### src/rtl/bf8b_pkg.sv
// Shared definitions for the bf8b fetch/decode slice: instruction width,
// default address width, fetch FSM state encodings and opcode constants.
package bf8b_pkg;

    localparam int INST_W     = 16;
    localparam int DEF_ADDR_W = 8;

    // Fetch FSM state encodings, kept as plain constants so legacy code that
    // compares raw 2-bit values keeps working.
    typedef logic [1:0] fetch_state_t;
    localparam fetch_state_t ST_IDLE     = 2'd0;
    localparam fetch_state_t ST_FETCH_HI = 2'd1;
    localparam fetch_state_t ST_FETCH_LO = 2'd2;
    localparam fetch_state_t ST_HOLD     = 2'd3;

    // Opcode field (inst[15:12]) values shared with decode.
    localparam logic [3:0] OP_NOP  = 4'b0000;
    localparam logic [3:0] OP_LODI = 4'b0001;
    localparam logic [3:0] OP_LOD  = 4'b0010;
    localparam logic [3:0] OP_STO  = 4'b0011;
    localparam logic [3:0] OP_ADD  = 4'b0100;
    localparam logic [3:0] OP_SUB  = 4'b0101;
    localparam logic [3:0] OP_JMP  = 4'b0110;
    localparam logic [3:0] OP_JZ   = 4'b0111;

endpackage

### src/rtl/fetch_timeout.sv
// Wait-cycle counter for the instruction fetch unit. Counts consecutive
// cycles spent waiting for mem_ack and flags a timeout on the cycle the
// limit is reached. Only instantiated when FETCH_TIMEOUT_EN is defined.
module fetch_timeout #(
    parameter int TIMEOUT_CYCLES = 15
) (
    input  logic clk,
    input  logic rst_n,
    input  logic busy,      // FSM is waiting on a memory read
    input  logic ack,       // memory read completed this cycle
    output logic timeout
);

    localparam int CNT_W = $clog2(TIMEOUT_CYCLES + 1);

    logic [CNT_W-1:0] wait_cnt;

    // wait_cnt holds the number of wait cycles already elapsed, so the
    // limit is hit on the edge that would complete the last allowed one.
    assign timeout = busy && !ack && (wait_cnt == CNT_W'(TIMEOUT_CYCLES - 1));

    // Count wait cycles; any ack, idle period or timeout restarts the count.
    always_ff @(posedge clk or negedge rst_n) begin
        if (!rst_n) begin
            wait_cnt <= '0;
        end else if (!busy || ack || timeout) begin
            wait_cnt <= '0;
        end else begin
            wait_cnt <= wait_cnt + CNT_W'(1);
        end
    end

endmodule

### src/rtl/inst_fetch.sv
// Instruction fetch unit: reads 16-bit big-endian instructions as two byte
// reads from program memory, presents them to decode with a valid/taken
// handshake, owns the program counter and handles jump redirects.
// Optional memory-wait timeout with sticky fetch_err: define FETCH_TIMEOUT_EN.
module inst_fetch
    import bf8b_pkg::*;
#(
    parameter int                ADDR_W         = DEF_ADDR_W,
    parameter logic [ADDR_W-1:0] RESET_PC       = '0,
    parameter int                TIMEOUT_CYCLES = 15
) (
    input  logic              clk,
    input  logic              rst_n,
    input  logic              en,
    output logic              mem_req,
    output logic [ADDR_W-1:0] mem_addr,
    input  logic [7:0]        mem_data,
    input  logic              mem_ack,
    output logic [INST_W-1:0] inst,
    output logic              inst_valid,
    input  logic              inst_taken,
    input  logic              jump,
    input  logic [ADDR_W-1:0] jump_addr,
    output logic [ADDR_W-1:0] pc,
    output logic              fetch_err
);

    fetch_state_t state;
    logic [7:0]   hi_byte;
    logic         timeout;

`ifdef FETCH_TIMEOUT_EN
    logic fetch_busy;

    assign fetch_busy = (state == ST_FETCH_HI) || (state == ST_FETCH_LO);

    fetch_timeout #(
        .TIMEOUT_CYCLES (TIMEOUT_CYCLES)
    ) u_fetch_timeout (
        .clk     (clk),
        .rst_n   (rst_n),
        .busy    (fetch_busy),
        .ack     (mem_ack),
        .timeout (timeout)
    );

    // Sticky error flag; a jump on the same edge takes priority over the timeout.
    always_ff @(posedge clk or negedge rst_n) begin
        if (!rst_n) begin
            fetch_err <= 1'b0;
        end else if (timeout && !jump) begin
            fetch_err <= 1'b1;
        end
    end
`else
    logic unused_timeout_cfg;

    assign timeout            = 1'b0;
    assign fetch_err          = 1'b0;
    assign unused_timeout_cfg = |TIMEOUT_CYCLES;
`endif

    // Fetch FSM: jump beats timeout beats normal sequencing.
    // NOTE: every register here is assigned with <= so all updates see the
    // pre-edge values, e.g. mem_addr<=pc in HOLD uses pc as of this cycle.
    always_ff @(posedge clk or negedge rst_n) begin
        if (!rst_n) begin
            state      <= ST_IDLE;
            pc         <= RESET_PC;
            mem_req    <= 1'b0;
            mem_addr   <= '0;
            hi_byte    <= '0;
            inst       <= '0;
            inst_valid <= 1'b0;
        end else if (jump) begin
            pc         <= jump_addr;
            mem_req    <= 1'b0;
            inst_valid <= 1'b0;
            state      <= ST_IDLE;
        end else if (timeout) begin
            // pc is untouched so a retry refetches the same instruction.
            mem_req <= 1'b0;
            state   <= ST_IDLE;
        end else begin
            case (state)
                ST_IDLE: begin
                    if (en) begin
                        mem_req  <= 1'b1;
                        mem_addr <= pc;
                        state    <= ST_FETCH_HI;
                    end
                end
                ST_FETCH_HI: begin
                    if (mem_ack) begin
                        hi_byte  <= mem_data;
                        mem_addr <= pc + ADDR_W'(1);
                        state    <= ST_FETCH_LO;
                    end
                end
                ST_FETCH_LO: begin
                    if (mem_ack) begin
                        inst       <= {hi_byte, mem_data};
                        inst_valid <= 1'b1;
                        mem_req    <= 1'b0;
                        pc         <= pc + ADDR_W'(2);
                        state      <= ST_HOLD;
                    end
                end
                ST_HOLD: begin
                    if (inst_taken) begin
                        inst_valid <= 1'b0;
                        if (en) begin
                            // Back-to-back: next request leaves on the same edge.
                            mem_req  <= 1'b1;
                            mem_addr <= pc;
                            state    <= ST_FETCH_HI;
                        end else begin
                            state <= ST_IDLE;
                        end
                    end
                end
                default: state <= ST_IDLE;
            endcase
        end
    end

endmodule

### config.mk
export PLATFORM = asap7
export DESIGN_NAME = inst_fetch
export DESIGN_NICKNAME = d
export VERILOG_FILES = /design/src/rtl/bf8b_pkg.sv /design/src/rtl/fetch_timeout.sv /design/src/rtl/inst_fetch.sv
export SDC_FILE = /design/constraint.sdc
export NUM_CORES = 1
export LEC_CHECK = 0
export BUFFER_PORTS_ARGS = -buffer_cell BUFx2_ASAP7_75t_R
export CAP_MARGIN = 25
export CORE_ASPECT_RATIO = 1.4
export CORE_UTILIZATION = 40
export CORNER = TC
export DETAILED_ROUTE_END_ITERATION = 8
export PLACE_DENSITY = 0.61
export SLEW_MARGIN = 25
export SYNTH_ARGS = -nofsm -noshare
export SYNTH_HDL_FRONTEND = slang
export SYNTH_HIERARCHICAL = 1
export SYNTH_MINIMUM_KEEP_SIZE = 0
export SYNTH_SLANG_ARGS = --single-unit
export TNS_END_PERCENT = 30
### constraint.sdc
# times in ps, capacitances in fF
create_clock -name clk -period 260 [get_ports clk]
set_input_delay 26 -clock clk [delete_from_list [all_inputs] [get_ports clk]]
set_output_delay 26 -clock clk [all_outputs]
set_load 10 [all_outputs]
==> results of run 1 <==
-- routing by layer --
metal,routed length [um],global-route usage,up-vias
M3,362,0.149,109
M1,-,-,962
M7,0,0,-
M6,0,0,0
M2,232,0.129,1323
M4,58,0.0287,33
M5,28,0.0260,0
-- worst paths after layout --
kind	cells past startpoint	endpoint	slack (ps)
max	5	inst[1]	8
min	1	inst[15]	-3
max reg2reg	5	inst[1]	8
min reg2reg	2	inst[2]	69
max in group asynchronous	1	inst[4]	216
min in group clk	3	pc[7]	3
-- synth_stat cells (2+ instances only) --
cell / count
AND3x1: 3
NOR2x1: 3
XNOR2x2: 6
AND2x2: 13
NAND2x1: 18
BUFx2: 6
AO21x1: 21
AOI21x1: 7
AO32x1: 6
OR4x2: 2
DFFASRHQNx1: 44
BUFx6f: 2
OAI21x1: 2
OA211x2: 2
OR5x1: 2
BUFx3: 6
AND4x1: 3
INVx1: 39
OR4x1: 2
OA21x2: 25
AO211x2: 8
OR3x1: 3
-- cell type report --
class	count	area share
clock buffers	5	0.0114
inverters	41	0.0418
tie cells	45	0.0441
multi-input cells	132	0.330
repair buffers	83	0.142
flip-flops and latches	44	0.374
well taps	80	0.0523
clock inverters	3	0.00490
-- flip-flops by register name, indices dropped and copies added, names as in the netlist --
| register | flops |
|---|---|
| inst_valid | 1 |
| state | 2 |
| inst | 16 |
| mem_req | 1 |
| hi_byte | 8 |
| mem_addr | 8 |
| pc | 8 |
-- cells in the final DEF, fill, tap and decap left out --
cell and instances:
TIEHIx1 44, AO21x1 21, BUFx6f 1, OR3x1 3, XNOR2x1 1, AO211x2 8, OA211x2 2, INVx2 1
OR4x2 2, AND5x1 1, AND3x1 3, XNOR2x2 6, AO32x1 6, AOI211x1 1, BUFx4 5, NAND2x1 18
INVx3 3, INVx5 1, BUFx3 14, AND2x4 1, AOI21x1 7, OA21x2 25, AND2x2 13, DFFASRHQNx1 44
TIELOx1 1, AO22x1 1, BUFx2 68, AND4x1 3, OAI21x1 2, NOR2x1 3, INVx1 39, AND5x2 1
OR4x1 2, OR5x1 2
-- logic make-up after synthesis --
kind of cell | count (synthesis)
XOR/XNOR | 7
flip-flops | 44
AND/OR/NAND/NOR | 52
other | 2
AO/OA/AOI/OAI | 73
buffers and inverters | 56
-- power by group through the flow --
stage          logic, mW  registers [mW]  clock network (mW)
6_report           0.399           0.285               0.108
2_1_floorplan      0.320           0.289                   0
4_1_cts            0.401           0.286               0.110
3_5_place_dp       0.397           0.292                   0
5_1_grt            0.413           0.289               0.116
3_3_place_gp       0.396           0.291                   0
-- worst max-delay path, delay by kind of cell, from the launching register on --
family / cells / cell delay [ps]
flip-flops: 1 / 79
buffers and inverters: 2 / 59
AO/OA/AOI/OAI: 1 / 15
AND/OR/NAND/NOR: 2 / 79
-- what timing repair did --
| action | in CTS | in global routing |
|---|---|---|
| gates resized for setup | 0 | 1 |
| hold buffers | 10 | 4 |
| hold endpoints to repair | 10 | 4 |
| setup endpoints to repair | 0 | 1 |
==> flow_summary.toml, run 1 <==
[critical_path]
critical_path_class = "register to register"
cp.required_ps = 302
start_kind = "register"
critPathSlowestCell = "DFFASRHQNx1"
startpoint = "state[1]"
crit_path_end_kind = "register"
crit_arrival_ps = 294
cp_max_fo = 20
worstReg2RegStart = "state[1]"
max_stage_delay_ps = 79
crit_chain = "INVx5 > AND4x1 > BUFx6f > AND2x2 > AO21x1"

[logic_synthesis]
synthDistinctLibCells = 33
synth_top_area_frac = 0.481
syn_area_per_cell_um2 = 0.148
synthArstFlopShare = 1.00
yosysSeqAreaShare = 0.481
yosysTopAreaCell = "DFFASRHQNx1"
synth_area_um2 = 34.7
yosys.area_share.simple = 0.145
synth-adder-area-share = 0
ys_seq_elements = 44
ys_warn_count = 32
synth-xor-area-share = 0.0328
synth_cells = 234
synth_flop_cell = "DFFASRHQNx1"
synth-compound-area-share = 0.246
synth_area_leaders = "DFFASRHQNx1 48%, OA21x2 7.4%, AO211x2 5.4%, AO21x1 5.3%, INVx1 4.9%"
synth_comb_area_leader = "compound AO/OA/AOI/OAI gates"

[clocking]
cts_buffers = 5
cts_setup_buffers = 0
cts_tree = "built"
cts.sinks = 44
cts_buffer_depth = 2
cts-root-buf = "BUFx4"
insertion_delay_ps = 58
cts_max_level = 2
clk_pin_slew_ps = 26

[power_and_ir_drop]
swShare = 0.457
combPwrFrac = 0.503
total_power_mw = 0.792
powerDensity_nw_per_um2 = 17700
vdd_drop_max_v = 0.00544
p_leak_nw = 29.2
p_seq_frac = 0.360
power_frac_clock = 0.137
switching_power_mw = 0.362
p_int_mw = 0.430

[drt]
vias_per_cell = 5.61
wl_per_cell_um = 1.57
drt_first_pass_iters = 3
routed_wl_um = 681
drt-initial-drc-count = 30
ant_nets = 0
vias = 2427
drc = 0

[timing]
relSlewSlack = 0.358
finClkSkew_ps = 3.48
final_max_slew_viol_count = 0
hold_slack_ps = -2.71
finalSetupViolations = 0
fin_crit_sh = 0.970
fin_tns_setup_ps = 0
min_period_ps = 252
tightest_slew_ps = 206
worst_slack_ps = 7.90
rsz0062_at_grt = "no"
max_freq_mhz = 3970
hold_violations = 2

[floorplan]
die_h_um = 13.0
die_area_um2 = 129
io_pins = 57
initial_core_util = 0.410
core_area_um2 = 84.6
rows = 40
fp.dieW_um = 9.87

[final_layout]
layout-area-overhead-vs-synth_pct = 28.6
fill_cells = 468
fin_area_um2 = 44.6
final-seq-area_um2 = 16.7
instances_no_fill = 433
drive_gt1_frac = 0.428
multi_input_area_um2 = 14.7
antenna_cells = 0
utilization = 0.528
fin_nets = 374

[placed_design]
hpwl_um = 530
dp_slack_ps = 15.7
io_buffers = 55
globalplace.congestion = 0.502
dp.cells = 411
placed_area_um2 = 42.9

[grt]
overflow = 0
grt_pass1_vias = 2370
grt_usage = 0.0683
grt_start_max_net_pins = 45
grt_pass1_wl_um = 1120

[run_status]
status = "finished with violations"
violations = "hold timing"

[hold_path]
hold_class = "primary input to async pin"

[flow_run]
maxCapViolCount = 0
(Power assumes the default switching activity.)
==> run 2: changes to the inputs <==
Settings changed: CORE_UTILIZATION 40 to 53, PLACE_DENSITY 0.61 to 0.77.
==> run 2 against run 1 <==
Net effect: the run now ends clean; clock skew up 2.8 ps; final area up 0.88%; clock power down 11%; die area down 20%; via count up 3.0%; sequential power about the same; critical path depth down 1; utilization up 17 points; register-to-register slack better by 3 ps; global-route usage up 0.95 points; worst setup slack better by 2.7 ps; largest cell class unchanged; highest routed layer unchanged.
==> flow_summary.toml, run 2 (synthesized netlist as in run 1, its figures left out) <==
[run_status]
status = "finished, final reports clean"

[floorplan]
io_pins = 57
die_area_um2 = 102
fp.dieW_um = 8.84
initial_core_util = 0.540
rows = 35
core_area_um2 = 64.3
die_h_um = 11.6

[clocking]
cts_buffers = 5
cts_buffer_depth = 2
clk_pin_slew_ps = 45
insertion_delay_ps = 57
cts.sinks = 44
cts_max_level = 2
cts_tree = "built"
cts-root-buf = "BUFx2"
cts_setup_buffers = 0

[timing]
tightest_slew_ps = 185
rsz0062_at_grt = "no"
max_freq_mhz = 4010
final_max_slew_viol_count = 0
finalSetupViolations = 0
relSlewSlack = 0.421
fin_tns_setup_ps = 0
min_period_ps = 249
finClkSkew_ps = 6.25
hold_slack_ps = 2.31
hold_violations = 0
fin_crit_sh = 0.959

[final_layout]
drive_gt1_frac = 0.445
antenna_cells = 0
final_common_cell = "BUFx2"
layout_common_cells = "86 x BUFx2, 44 x DFFASRHQNx1, 44 x TIEHIx1"
fin_nets = 385
regMostFlops = "inst"
final-seq-area_um2 = 16.7
fill_cells = 352
utilization = 0.700
layout-area-overhead-vs-synth_pct = 29.7
largest_register_ffs = 16
multi_input_area_um2 = 14.7
instances_no_fill = 434

[grt]
grt_pass1_vias = 2334
overflow = 0
grt_usage = 0.0778
grt_pass1_wl_um = 1040
grt_start_max_net_pins = 45

[critical_path]
crit_path_end_kind = "register"
critPathSlowestCell = "DFFASRHQNx1"
start_kind = "register"
crit_arrival_ps = 290
max_stage_delay_ps = 82
cp.required_ps = 301
cpMostUsedCell = "OR5x1"
crit_chain = "OR5x1 > OR5x1 > XNOR2x1 > OA21x2"
cp_max_fo = 5
critical_path_class = "register to register"
reg2reg_slack_ps = 11
crit_family = "simple AND/OR/NAND/NOR gates"
crit_buf_inv = 0

[drt]
drt_first_pass_iters = 2
wl_per_cell_um = 1.44
wl_m3_um = 323
ant_nets = 0
drt-initial-drc-count = 41
routed_wl_um = 626
vias_per_cell = 5.76
wirelength_m2_um = 207
wl_m4_um = 70
vias = 2500
drc = 0

[placed_design]
io_buffers = 55
globalplace.congestion = 0.523
dp.cells = 399
hpwl_um = 466

[power_and_ir_drop]
powerDensity_nw_per_um2 = 17300
total_power_mw = 0.780
vdd_drop_max_v = 0.00432
p_leak_nw = 29.7

[hold_path]
hold_class = "primary input to register"

[flow_run]
maxCapViolCount = 0
## run 2: routing by layer
| layer | share of wire | vias to the layer above | track usage |
|---|---|---|---|
| M1 | - | 984 | - |
| M2 | 0.33 | 1323 | 0.157 |
| M3 | 0.52 | 159 | 0.167 |
| M4 | 0.11 | 34 | 0.0300 |
| M5 | 0.038 | 0 | 0.0255 |
| M6 | 0 | 0 | 0 |
| M7 | 0 | - | 0 |
## run 2: area by class of cell
cell class,instances,area share
Sequential cell,44,0.371
Clock inverter,3,0.00615
Tap cell,70,0.0454
Tie cell,45,0.0437
Clock buffer,5,0.00810
Timing Repair Buffer,94,0.158
Inverter,41,0.0415
Multi-Input combinational cell,132,0.327
## run 2: path summary, 6_finish.rpt
check,from,end,cells after the start
worst max-delay path,pc[4],mem_addr[7],4
worst min register to register,hi_byte[2],inst[10],2
worst max register to register,pc[4],mem_addr[7],4
max in group asynchronous,rst_n,mem_addr[2],2
min in group asynchronous,rst_n,inst[13],2
worst min-delay path,inst_taken,state[1],3
## run 2: metrics by stage
| step | instance area (um2) | worst slack (ps) |
|---|---|---|
| 2_1_floorplan | 36.6 | 3.37 |
| 3_3_place_gp | 42.4 | 20.0 |
| 3_5_place_dp | 42.4 | 18.0 |
| 4_1_cts | 44.6 | 2.21 |
| 5_1_grt | 45.0 | 3.73 |
| 6_report | 45.0 | 10.6 |
## run 2: timing repair
item / CTS / global route
endpoints found under the hold margin: 21 / 7
hold buffers: 21 / 6
resized for setup: 0 / 1
setup endpoints to repair: 0 / 1
## run 2: report_power, final
group	switching, mW	total [mW]	leakage, nW	internal (mW)
Sequential	0.0271	0.284	7.79	0.257
Combinational	0.266	0.399	21.2	0.133
Clock	0.0704	0.0965	0.674	0.0261
## run 2: worst reg2reg max path: stages, from the launching register on
cell and delay [ps]:
DFFASRHQNx1 82, OR5x1 59, OR5x1 56, XNOR2x1 14, OA21x2 22
==> run 3: changes to the inputs <==
Settings changed: ABC_AREA from default to 1, MAX_ROUTING_LAYER from default to M5, PLACE_DENSITY 0.77 to default, PLACE_DENSITY_LB_ADDON from default to 0.15.
==> run 3 against run 2 <==
Net effect: register-to-register slack hardly changed; worst setup slack better by 0.59 ps; worst hold slack worse by 0.96 ps; final area is 3.2% higher; final cell count is 5.1% higher; via count is 1.0% lower; synthesized cell count is 7.7% higher; sequential power is 29% higher; area after synthesis is 3.2% higher; sequential share of layout area is 1.2 points lower; non-clock buffer count is 3 higher; sequential cell count stayed put; largest cell class unchanged.
==> flow_summary.toml, run 3 <==
[run_status]
status = "finished, final reports clean"

[drt]
ant_nets = 0
drc = 0
drt-initial-drc-count = 34
vias_per_cell = 5.43
routed_wl_um = 622
drt_first_pass_iters = 2
wl_per_cell_um = 1.36
vias = 2475

[placed_design]
hpwl_um = 480
dp_slack_ps = 14.9
placed_area_um2 = 43.8
io_buffers = 55
globalplace.congestion = 0.564

[logic_synthesis]
synth_area_um2 = 35.8
synth_top_area_frac = 0.466
synthDistinctLibCells = 27
ys_warn_count = 32
synthArstFlopShare = 1.00
yosysSeqAreaShare = 0.466
yosysTopAreaCell = "DFFASRHQNx1"
synth_area_leaders = "DFFASRHQNx1 47%, NOR2x1 10%, AO21x1 7.3%, OAI21x1 6.5%, INVx1 4.8%"
syn_area_per_cell_um2 = 0.142
yosysMostFrequentCell = "DFFASRHQNx1"
synth_flop_cell = "DFFASRHQNx1"
synth_cells = 252
ys_seq_elements = 44
ys_top_cells_by_count = "44 x DFFASRHQNx1, 42 x NOR2x1, 39 x INVx1"

[floorplan]
io_pins = 57
die_h_um = 11.7
die_area_um2 = 105
initial_core_util = 0.548
core_area_um2 = 65.3
rows = 35
fp.dieW_um = 8.95

[timing]
worst_slack_ps = 11.2
min_period_ps = 249
fin_tns_setup_ps = 0
hold_slack_ps = 1.35
hold_violations = 0
max_freq_mhz = 4020
relSlewSlack = 0.407
fin_crit_sh = 0.957
finalSetupViolations = 0
tightest_slew_ps = 190
finClkSkew_ps = 5.53
rsz0062_at_grt = "no"
final_max_slew_viol_count = 0

[critical_path]
startpoint = "state[1]"
crit_chain = "BUFx3 > INVx2 > NOR2x1 > AND3x1 > BUFx6f > NOR2x1 > AO21x1"
crit_path_end_kind = "register"
reg2reg_slack_ps = 11
cp.required_ps = 297
critical_path_class = "register to register"
critPathSlowestCell = "DFFASRHQNx1"
cpMostUsedCell = "NOR2x1"
start_kind = "register"
r2r_cells = 7
rr_endpoint = "hi_byte[1]"
crit_arrival_ps = 286
cp_max_fo = 16
worstReg2RegStart = "state[1]"
max_stage_delay_ps = 85

[final_layout]
final_common_cell = "BUFx2"
layout_common_cells = "87 x BUFx2, 44 x DFFASRHQNx1, 44 x TIEHIx1"
largest_register_ffs = 16
fin_area_um2 = 46.5
drive_gt1_frac = 0.339
regMostFlops = "inst"
antenna_cells = 0
layout-area-overhead-vs-synth_pct = 29.8
fin_nets = 407

[clocking]
cts_tree = "built"
clk_pin_slew_ps = 41
cts-root-buf = "BUFx2"
cts_buffer_depth = 2
cts.sinks = 44
insertion_delay_ps = 54
cts_max_level = 2
cts_buffers = 5

[grt]
grt_pass1_wl_um = 1050
grt_start_max_net_pins = 45
overflow = 0
grt_pass1_vias = 2461
grt_usage = 0.103

[flow_run]
maxCapViolCount = 0

[power_and_ir_drop]
p_leak_nw = 29.7
powerDensity_nw_per_um2 = 24500
vdd_drop_max_v = 0.00541

[hold_path]
hold_class = "primary input to async pin"
## run 3: per-layer routing
layer,routed length (um),GRT usage,vias up
M1,-,-,998
M2,216,0.155,1339
M3,333,0.173,107
M4,46,0.0261,31
M5,26,0.0271,0
M6,0,-,0
M7,0,-,-
## run 3: worst max-delay path, delay by kind of cell, from the launching register on
kind,cells,cell delay [ps]
DFF,1,85
buffers and inverters,3,70
and+or+nand+nor,3,54
AOI/OAI and AO/OA,1,17
## run 3: worst max path at each step
| stage | cells after the start | endpoint | slack (ps) |
|---|---|---|---|
| global placement | 8 | mem_addr[7] | 19 |
| CTS | 7 | inst[9] | 7 |
| floorplan | 5 | mem_addr[5] | 2 |
| finish | 7 | hi_byte[1] | 11 |
| detailed placement | 8 | mem_addr[7] | 15 |
| global route | 7 | inst[9] | 2 |
## run 3: power breakdown
part           internal, mW  switching, mW  total (mW)
logic                 0.220          0.447       0.667
registers             0.308         0.0573       0.365
clock network        0.0411         0.0637       0.105
total                 0.569          0.568        1.14
## run 3: cell families (layout without fill, tap and decap cells)
logic type,count (synthesis),count (layout),synth area share
AND/OR/NAND/NOR,79,79,0.213
other,2,45,0.00244
buffers and inverters,56,147,0.0989
AO/OA/AOI/OAI,66,66,0.197
flip-flops,44,44,0.466
XOR/XNOR,5,5,0.0224
## run 3: final cells by class
cell class / count / area, um2
well taps: 70 / 2.04
flip-flops and latches: 44 / 16.7
inverters: 42 / 1.94
tie cells: 45 / 1.97
clock inverters: 1 / 0.0729
repair buffers: 97 / 7.63
fillers: 375 / 18.9
multi-input cells: 150 / 15.5
clock buffers: 7 / 0.642
## run 3: metrics by stage
stage / util / std cells / power [mW]
global route: 0.711 / 456 / 1.18
CTS: 0.704 / 450 / 1.14
finish: 0.711 / 456 / 1.14
global placement: 0.671 / 422 / 1.03
floorplan: - / 295 / 0.915
detailed placement: 0.671 / 422 / 1.03
## run 3: repair_timing
item / 4_1_cts / 5_1_grt
hold buffers: 20 / 6
setup endpoints to repair: 0 / 3
hold endpoints to repair: 23 / 8
setup buffers: 0 / 0
gates resized for setup: 0 / 2
